`config.mk`:
```
export PLATFORM = asap7
export DESIGN_NAME = match_alu_arbiter
export DESIGN_NICKNAME = d
export VERILOG_FILES = /design/src/rtl/match_pkg.sv /design/src/rtl/match_alu_core.sv /design/src/rtl/match_alu_arbiter.sv
export SDC_FILE = /design/constraint.sdc
export NUM_CORES = 1
export LEC_CHECK = 0
export BUFFER_PORTS_ARGS = -buffer_cell BUFx2_ASAP7_75t_R
export CORE_UTILIZATION = 50
export CORNER = BC
export DETAILED_ROUTE_END_ITERATION = 7
export GPL_TIMING_DRIVEN = 0
export PLACE_DENSITY_LB_ADDON = 0.12
export SYNTH_ARGS = -nofsm -noshare
export SYNTH_HDL_FRONTEND = slang
export SYNTH_SLANG_ARGS = --single-unit
```
`constraint.sdc`:
```
# times in ps, capacitances in fF
create_clock -name i_clk -period 370 [get_ports i_clk]
set_clock_uncertainty 15 [all_clocks]
set_input_delay 37 -clock i_clk [delete_from_list [all_inputs] [get_ports i_clk]]
set_output_delay 37 -clock i_clk [all_outputs]
set_load 1 [all_outputs]
```
`src/rtl/match_pkg.sv`:
```
// +------------------------------------------------------------------+
// | match_pkg: opcodes and FSM state type for match_alu_arbiter       |
// | Rev 1.0                                                           |
// +------------------------------------------------------------------+
`default_nettype none

package match_pkg;

  localparam int OP_INC = 17;
  localparam int OP_ADD = 21;
  localparam int OP_SUB = 34;

  typedef enum logic [1:0] {
    ST_IDLE = 2'd0,
    ST_EXEC = 2'd1,
    ST_DONE = 2'd2
  } state_t;

endpackage

`default_nettype wire

```
`src/rtl/match_alu_core.sv`:
```
// +------------------------------------------------------------------+
// | match_alu_core: combinational ALU whose function is chosen by A   |
// | Rev 1.0                                                           |
// +------------------------------------------------------------------+
`default_nettype none

module match_alu_core
  import match_pkg::*;
#(
  parameter int WIDTH = 8
) (
  input  logic [WIDTH-1:0] i_a,
  input  logic [WIDTH-1:0] i_b,
  output logic [WIDTH-1:0] o_res
);

  always_comb begin
    o_res = i_a * i_b;
    if (i_a == WIDTH'(OP_INC)) begin
      o_res = i_a + WIDTH'(1);
    end else if (i_a == WIDTH'(OP_ADD)) begin
      o_res = i_a + i_b;
    end else if (i_a == WIDTH'(OP_SUB)) begin
      o_res = i_a - i_b;
    end
  end

endmodule

`default_nettype wire

```
`src/rtl/match_alu_arbiter.sv`:
```
// +------------------------------------------------------------------+
// | match_alu_arbiter: round-robin sharing of one match ALU           |
// | Rev 1.0                                                           |
// +------------------------------------------------------------------+
`default_nettype none

module match_alu_arbiter
  import match_pkg::*;
#(
  parameter int NREQ  = 4,
  parameter int WIDTH = 8,
  localparam int IDW  = $clog2(NREQ)
) (
  input  logic                  i_clk,
  input  logic                  i_rst_n,
  input  logic [NREQ-1:0]       i_req_valid,
  input  logic [NREQ*WIDTH-1:0] i_req_a,
  input  logic [NREQ*WIDTH-1:0] i_req_b,
  output logic [NREQ-1:0]       o_req_ready,
  output logic                  o_res_valid,
  output logic [WIDTH-1:0]      o_res_data,
  output logic [IDW-1:0]        o_res_id,
  input  logic                  i_res_ready,
  output logic                  o_busy
);

  typedef struct packed {
    logic [WIDTH-1:0] a;
    logic [WIDTH-1:0] b;
  } operand_t;

  state_t           r_state;
  logic [IDW-1:0]   r_ptr;
  logic [IDW-1:0]   r_id;
  operand_t         r_op;
  logic             r_res_valid;
  logic [WIDTH-1:0] r_res_data;
  logic [IDW-1:0]   r_res_id;

  logic             w_found;
  logic [IDW-1:0]   w_win;
  logic [IDW-1:0]   w_cand;
  logic             w_accept;
  logic [WIDTH-1:0] w_sel_a;
  logic [WIDTH-1:0] w_sel_b;
  logic [WIDTH-1:0] w_alu;

  // First asserted request strictly after the pointer, wrapping around.
  always_comb begin
    w_found = 1'b0;
    w_win   = '0;
    w_cand  = '0;
    for (int k = 1; k <= NREQ; k++) begin
      w_cand = IDW'((int'(r_ptr) + k) % NREQ);
      if (!w_found && i_req_valid[w_cand]) begin
        w_found = 1'b1;
        w_win   = w_cand;
      end
    end
  end

  // Reset gates the strobe so no grant is visible while it is held.
  assign w_accept = i_rst_n && w_found &&
                    ((r_state == ST_IDLE) || ((r_state == ST_DONE) && i_res_ready));

  always_comb begin
    o_req_ready = '0;
    if (w_accept) begin
      o_req_ready[w_win] = 1'b1;
    end
  end

  assign w_sel_a = i_req_a[int'(w_win)*WIDTH +: WIDTH];
  assign w_sel_b = i_req_b[int'(w_win)*WIDTH +: WIDTH];

  match_alu_core #(
    .WIDTH (WIDTH)
  ) u_alu (
    .i_a   (r_op.a),
    .i_b   (r_op.b),
    .o_res (w_alu)
  );

  always_ff @(posedge i_clk or negedge i_rst_n) begin
    if (!i_rst_n) begin
      r_state     <= ST_IDLE;
      r_ptr       <= IDW'(NREQ - 1);
      r_id        <= '0;
      r_op        <= '0;
      r_res_valid <= 1'b0;
      r_res_data  <= '0;
      r_res_id    <= '0;
    end else begin
      if (w_accept) begin
        r_ptr  <= w_win;
        r_id   <= w_win;
        r_op.a <= w_sel_a;
        r_op.b <= w_sel_b;
      end
      case (r_state)
        ST_IDLE: begin
          if (w_accept) begin
            r_state <= ST_EXEC;
          end
        end
        ST_EXEC: begin
          r_res_valid <= 1'b1;
          r_res_data  <= w_alu;
          r_res_id    <= r_id;
          r_state     <= ST_DONE;
        end
        ST_DONE: begin
          if (i_res_ready) begin
            r_res_valid <= 1'b0;
            r_state     <= w_accept ? ST_EXEC : ST_IDLE;
          end
        end
        default: r_state <= ST_IDLE;
      endcase
    end
  end

  assign o_res_valid = r_res_valid;
  assign o_res_data  = r_res_data;
  assign o_res_id    = r_res_id;
  assign o_busy      = (r_state != ST_IDLE);

endmodule

`default_nettype wire
```
Word-level counts from Yosys, hierarchy flattened
Cells that the tools add are included.

word-level totals
  bits of input ports = 71
  memory bits (writable) = 0
  word-level logic and storage cells = 75
  register bits after elaboration = 33
  output and inout port bits = 16
  ROM bits = 0
  memories kept = 0
  bits in latches = 0

operators by class
  muxes and demuxes = 28
  reductions and logical operators = 16
  div/mod/pow operators = 0
  bitwise logic cells = 0
  order comparisons = 6
  add/subtract/negate cells = 7
  multipliers = 1
  shifts and indexed selects = 2
  eq/ne operators = 7

operators with widths
  cell                   number
  $shiftx A32 B6 Y8      2
  $mux W8                3
  $eq A8 B5 Y1 const B   2
  $lt A2 B3 Y1 const B   5
  $mux W2                6
  $mux W1                11
  $add A8 B1 Y8 const B  1
  $add A8 B8 Y8          1
  $bmux W1 S2            4
  $eq A8 B6 Y1 const B   1
  $mul A8 B8 Y8          1
  $sub A8 B8 Y8          1
  $logic_and A1 B1 Y1    7
  $pmux W2 S3            1
  $add A2 B1 Y2 const B  2
  $add A2 B2 Y2 const B  2
  $mux W4                1
  $ne A2 B2 Y1 const B   2
  $reduce_and A2 Y1      2
  $reduce_bool A2 Y1     2
  $logic_not A1 Y1       3
  $demux W1 S2           1
  $eq A2 B1 Y1 const B   1
  $eq A2 B2 Y1 const B   1
  other kinds (4)        4

Longest topological paths before layout
Gate-level depths: netlist of the first run.

  word-level depth = 18
  mapped depth = 16
  gate-level depth less buffers = 15

Modules after synthesis
A second synthesis of the first run with hierarchy kept.

second synthesis, totals
  cells, all modules = 413
  area, all modules = 50.986 um2

by module, submodules not included
  module             instances  area each (um2)  cells an instance  sequential area each (um2)
  match_alu_arbiter  1          29.641           230                12.510
  match_alu_core     1          21.345           183                0.000

Worst setup path after synthesis of the first run
No wires, ideal clock.

  kind = register to register
  start point = register r_op[8] (netlist bit)
  end point = register r_res_data[6], in the netlist o_res_data[6]
  setup slack = -51.4 ps
  path buffers = 1
  stages on the path, launching flop included = 15
  period minus slack after synthesis = 421.4 ps
  library setup time = 5.2 ps
  data arrival time = 401.3 ps
  data required time = 349.8 ps
  cells stage by stage = DFFASRHQNx1 > BUFx2 > OR4x1 > INVx1 > FAx1 > XNOR2x2 > FAx1 > FAx1 > INVx1 > FAx1 > XOR2x2 > XNOR2x2 > OA211x2 > OR3x1 > OA21x2

between the ends
  longest elaborated chain between the ends = 4
  elaborated cells between the ends (all ways) = 10
  classes of those cells = add/sub (3); mul (1); eq/ne (3); mux (3)

RTL lines
  item                                         line                      text
  start: declaration                           match_alu_arbiter.sv:35   operand_t r_op;
  $mul A8 B8 Y8, or another cell as far along  match_alu_core.sv:18      o_res = i_a * i_b;
  $mux W8                                      match_alu_core.sv:23      end else if (i_a == WIDTH'(OP_SUB)) begin
  $mux W8                                      match_alu_core.sv:21      end else if (i_a == WIDTH'(OP_ADD)) begin
  $mux W8 (*)                                  match_alu_core.sv:19      if (i_a == WIDTH'(OP_INC)) begin
  end signal: assignment                       match_alu_arbiter.sv:108  r_res_data <= w_alu;
  end: declaration                             match_alu_arbiter.sv:37   logic [WIDTH-1:0] r_res_data;

Every way passes the cells marked *; elsewhere a longest branch is shown, timed or not.
A chain may end at the register's enable or synchronous reset.

Worst setup path after layout of the first run
  start point = register r_op[9] (netlist bit)
  end point = register r_res_data[6], in the netlist o_res_data[6]

The elaborated chain is that of the path after synthesis.

==> results of run 1 <==
[registers in the layout (all words and copies together) (netlist names)]
signal,cells
o_res_id,2
o_res_data,8
o_res_valid,1
r_id,2
r_state,2
r_op,16
r_ptr,2
[cells in the mapped netlist, drive strengths merged]
cell / number / share of area, %
NOR3: 1 / 0.33
NAND2: 13 / 2.3
AOI211: 3 / 1.1
AND4: 2 / 0.41
AOI21: 3 / 0.71
OA211: 7 / 1.7
NOR2: 22 / 4.0
INV: 54 / 4.9
OR2: 16 / 3.0
AO32: 1 / 0.24
OA21: 6 / 1.2
FA: 23 / 9.5
AND5: 1 / 0.24
AND3: 5 / 0.89
AO221: 3 / 0.89
AO22: 5 / 1.3
TIEHI: 1 / 0.089
AOI22: 2 / 0.59
BUF: 22 / 4.2
OAI22: 1 / 0.30
AO21: 45 / 8.0
AO222: 16 / 5.7
AND2: 43 / 7.6
OR3: 9 / 1.6
OAI21: 3 / 0.71
DFFASRHQN: 33 / 25
XNOR2: 27 / 9.0
OR4: 5 / 1.1
MAJ: 3 / 0.80
XOR2: 6 / 2.0
[stage by stage]
step                setup WS [ps]  hold slack [ps]  total power [W]  cells
CTS                        -43.32            7.465         0.001798    593
finish                     -44.12            8.699         0.001799    594
global placement           -59.19            22.96         0.001633    571
detailed placement         -62.18            23.38         0.001643    571
global route               -53.97            6.885         0.001863    594
floorplan                  -43.09           -3.792         0.001489    413
[what timing repair did]
action                                  CTS  global route
hold endpoints to repair                  6             0
hold buffers                              2             0
setup buffers                            12             1
pin swaps                                 5             1
gates resized for setup                   3             1
endpoints found under the setup margin    3             3
[metal layers]
| layer | global-route usage (%) | share of wire, % | vias up |
|---|---|---|---|
| M6 | 0 | 0 | 0 |
| M5 | 2.156 | 2.3 | 0 |
| M1 | - | - | 1457 |
| M2 | 20.93 | 36 | 2028 |
| M7 | 0 | 0 | - |
| M3 | 19.08 | 48 | 270 |
| M4 | 4.164 | 14 | 22 |
[where the power goes]
part / switching, W / total, W / internal [W]
Combinational: 0.000648 / 0.00141 / 0.000765
Sequential: 0.0000662 / 0.000287 / 0.000220
Clock: 0.0000485 / 0.0000993 / 0.0000508
[worst paths after layout]
kind                                from       endpoint  slack [ps]
max                              r_op[9]  o_res_data[6]         -44
min                          i_res_ready     r_state[1]           9
max reg2reg                      r_op[9]  o_res_data[6]         -44
min reg2reg                o_res_data[0]  o_res_data[0]          24
max in group asynchronous        i_rst_n       r_ptr[0]         286
min in group asynchronous        i_rst_n        r_id[0]          12
[kinds of logic (layout without fill, tap and decap cells)]
family / count (synthesis) / count (layout) / synth area share (%)
adders and majority gates: 26 / 26 / 10.34
xor gates and xnor gates: 33 / 33 / 11.03
buffers and inverters: 76 / 185 / 9.129
DFF: 33 / 33 / 25.43
AOI/OAI and AO/OA: 95 / 95 / 22.47
and+or+nand+nor: 117 / 117 / 21.52
other: 1 / 33 / 0.08892
[layout by cell type (no fill, tap or decap), types with 6 or more instances in the layout]
cell type	count
TIEHIx1	33
OR3x1	8
NOR2x1	20
BUFx3	15
OA211x2	7
AND2x2	43
FAx1	23
OR2x2	14
AO222x2	16
BUFx2	105
OA21x2	6
XNOR2x1	8
NAND2x1	13
AO21x1	44
INVx1	51
DFFASRHQNx1	33
BUFx6f	8
XNOR2x2	19
[worst max-delay path, stage by stage, from the launching register on]
cell         delay (ps)
DFFASRHQNx1          51
BUFx6f               19
OR4x1                27
INVx1                11
FAx1                 41
XNOR2x2              31
FAx1                 46
FAx1                 23
INVx1                18
FAx1                 21
XOR2x2               29
XNOR2x2              24
OA211x2              22
OR3x1                20
OA21x2               13
[layout make-up]
cell class                 count  area share, %
buffer                        22          3.611
clock buffer                   7          1.259
clock inverter                 1         0.1663
inverter                      54          3.920
multi-input combinational    271          52.58
sequential                    33          20.38
tap                           72          3.421
tie                           33          2.352
timing repair buffer         101          12.31
==> reports/qor.yml, run 1 <==
cts:
  insertion_delay_ps: 39
  cts_root_buffer: "BUFx2"
  cts_sinks: 33
  cts_buffers: 5
  path_clk_slew_ps: 26
  cts_tree: "built"
  cts_buffer_depth: 2
  htreeDepth: 2
worst_setup_path:
  required_ps: 391
  path_max_fanout: 7
  worstSetupEndpointType: "register"
  r2r.worst_path.cells: 14
  worst_setup_path_start_kind: "register"
  crit_type: "register to register"
  cp.arrival_ps: 435
die:
  row_count: 36
  dieWidth_um: 11.92
  dieHeight_um: 11.92
  initial_utilization_pct: 51.21
  coreArea_um2: 96.05
  io-pin-count: 87
  die_area_um2: 142.0
sta:
  hold_viol_final: 0
  post-route-period-util_pct: 111.9
  max_freq_mhz: 2415
  relSlewSlack_pct: 65.27
  setup-violations-final: 3
  layout_setup_ws_ps: -44.12
  drv_slew: 0
  tightest_slew_ps: 111.1
  finalCriticalPeriod_ps: 414.1
  setup_tns_ps: -89.58
  rsz0062_at_grt: "true"
cells_and_area:
  seqCellArea_um2: 12.51
  area_growth_syn_to_layout_pct: 24.75
  utilization_pct: 63.89
  n_fill_cell: 526
  antennaDiodeCount: 0
  fin_area_um2: 61.37
  fin_nets: 615
  drive_gt1_share_pct: 48.66
  multi_input_area_um2: 32.27
global_routing:
  grt_max_degree: 35
  grt_overflow: 0
  track_usage_pct: 9.473
  grt_pass1_vias: 3662
  grt_pass1_wl_um: 1729
placement:
  dpl.hpwl_um: 881
  placed_area_um2: 58.98
  port_buffers: 86
  globalplace.congestion: 0.5820
routing:
  vias: 3777
  wl_m2_um: 372
  drt_pass1_iterations: 4
  drc: 0
  drt_first_iter_violations: 94
  m3_length_um: 506
  ant_nets: 0
  via_per_inst: 6.359
  wl_per_cell_um: 1.761
  wl_m4_um: 142
  routed_wl_um: 1046
synth:
  avgSynthCellArea_um2: 0.1291
  ys_types: 40
  seq_area_frac_synth_pct: 25.43
  synth-seq-cells: 33
  syn_inst: 381
  syn_area_um2: 49.19
  synth_warnings: 1
status:
  violations: "negative setup slack"
  outcome: "finished, violations left"
flow_run:
  drv_cap: 0
hold_path:
  hold_depth: 4
  hold_class: "input port to register"
power_and_ir_drop:
  ir_worst_vdd_uv: 8942
  power.density_nw_per_um2: 29320
  p_leak_nw: 36.07
Power figures use the tool's default switching activity.
==> inputs of run 2 (changes only) <==
clock period = 395 ps   (was 370 ps; I/O delays follow)
==> reports/qor.yml, run 2 (synthesis results as in run 1) <==
worst_setup_path:
  startpoint: "r_op[9]"
  cp.arrival_ps: 433
  r2r_slack_ps: -16
  rr_endpoint: "o_res_data[6]"
  path_max_fanout: 5
  worst_setup_path_start_kind: "register"
  worstSetupEndpointType: "register"
  timing.rr.start: "r_op[9]"
  crit_type: "register to register"
  r2r.worst_path.cells: 14
  required_ps: 417
sta:
  setup_tns_ps: -27.46
  tightest_slew_ps: 110.1
  max_freq_mhz: 2431
  rsz0062_at_grt: "true"
  layout_setup_ws_ps: -16.34
  post-route-period-util_pct: 104.1
  setup-violations-final: 2
  relSlewSlack_pct: 65.60
  drv_slew: 0
  hold_viol_final: 0
  finalCriticalPeriod_ps: 411.3
cells_and_area:
  area_growth_syn_to_layout_pct: 25.46
  fin_nets: 618
  layout_commonest_cell: "BUFx2"
  fin_area_um2: 61.72
  antennaDiodeCount: 0
  n_fill_cell: 543
  final_cell_mix: "BUFx2, INVx1, AO21x1, AND2x2"
  top_register: "r_op"
  drive_gt1_share_pct: 49.52
  largest_reg_flops: 16
power_and_ir_drop:
  power_frac_comb_pct: 78.7
  swShare_pct: 42.28
  power.density_nw_per_um2: 27610
  p_leak_nw: 36.46
  pwr-share-clk_pct: 5.5
  ir_worst_vdd_uv: 8709
  sequentialPowerShare_pct: 15.8
  switchingPower_w: 0.0007206
  power.internal_w: 0.0009835
routing:
  routed_wl_um: 1043
  wl_per_cell_um: 1.747
  vias: 3751
  drc: 0
  ant_nets: 0
  drt_pass1_iterations: 3
  drt_first_iter_violations: 118
  via_per_inst: 6.283
placement:
  placed_area_um2: 58.98
  port_buffers: 86
  globalplace.congestion: 0.5870
  dpl.hpwl_um: 882.1
global_routing:
  grt_max_degree: 35
  track_usage_pct: 9.569
  grt_overflow: 0
  grt_pass1_vias: 3676
  grt_pass1_wl_um: 1731
die:
  initial_utilization_pct: 51.21
  die_area_um2: 142.0
  dieHeight_um: 11.92
  dieWidth_um: 11.92
  coreArea_um2: 96.05
  row_count: 36
  io-pin-count: 87
status:
  outcome: "finished, violations left"
  violations: "negative setup slack"
cts:
  cts_buffers: 5
  cts_root_buffer: "BUFx2"
  cts_buffer_depth: 2
  cts_sinks: 33
  path_clk_slew_ps: 24
  cts_tree: "built"
  insertion_delay_ps: 39
  htreeDepth: 2
hold_path:
  hold_class: "input port to asynchronous set/reset pin"
flow_run:
  drv_cap: 0
## run 2: power groups by stage
stage          combinational, W  sequential (W)   clock, W
2_1_floorplan           0.00111        0.000280          0
3_3_place_gp            0.00124        0.000291          0
3_5_place_dp            0.00125        0.000292          0
4_1_cts                 0.00134        0.000270  0.0000952
5_1_grt                 0.00140        0.000272  0.0000980
6_report                0.00134        0.000269  0.0000938
## run 2: per-stage QoR
step           util (%)  setup slack, ps  hold WS (ps)  cells  power [W]
2_1_floorplan         -           -18.09        -1.292    413   0.001394
3_3_place_gp      61.40           -34.21         22.97    571   0.001529
3_5_place_dp      61.40           -38.50         23.78    571   0.001538
4_1_cts           64.03           -21.83        0.6717    595   0.001701
5_1_grt           64.25           -27.89         3.666    597   0.001769
6_report          64.25           -16.34        0.5863    597   0.001704
## run 2: worst max-delay path: stages (launching register included)
cell         delay (ps)
DFFASRHQNx1          52
BUFx6f               19
OR4x1                29
INVx2                 9
FAx1                 41
XNOR2x2              31
FAx1                 44
FAx1                 23
INVx1                17
FAx1                 20
XOR2x2               29
XNOR2x2              24
OA211x2              21
OR3x1                20
OA21x2               13
## run 2: worst max-delay path by stage
stage	to	slack, ps	depth (start not counted)
6_report	o_res_data[6]	-16	14
5_1_grt	o_res_data[6]	-28	14
4_1_cts	o_res_data[6]	-22	14
3_5_place_dp	o_res_data[6]	-39	14
3_3_place_gp	o_res_data[6]	-34	14
2_1_floorplan	o_res_data[6]	-18	14
## run 2: area by class of cell
| type | count | area (um2) | area share [%] |
|---|---|---|---|
| plain buffers | 22 | 2.231 | 3.614 |
| clock buffers | 7 | 0.7727 | 1.252 |
| clock inverters | 1 | 0.1021 | 0.1654 |
| inverters | 54 | 2.435 | 3.945 |
| multi-input cells | 271 | 32.27 | 52.28 |
| flip-flops and latches | 33 | 12.51 | 20.27 |
| well taps | 72 | 2.100 | 3.402 |
| tie cells | 33 | 1.443 | 2.339 |
| repair buffers | 104 | 7.859 | 12.73 |
## run 2: timing repair
action                                  4_1_cts  5_1_grt
endpoints found under the hold margin         1        0
setup buffers                                15        2
endpoints found under the setup margin        3        3
pin swaps                                     6        0
gates resized for setup                       6        2
hold buffers                                  1        0
## run 2: per-layer routing
metal / up-vias / global-route usage (%) / routed length (um)
M6: 0 / 0 / 0
M1: 1465 / - / -
M5: 0 / 2.306 / 28
M7: - / 0 / 0
M2: 1997 / 20.68 / 369
M4: 30 / 4.425 / 149
M3: 259 / 19.39 / 495
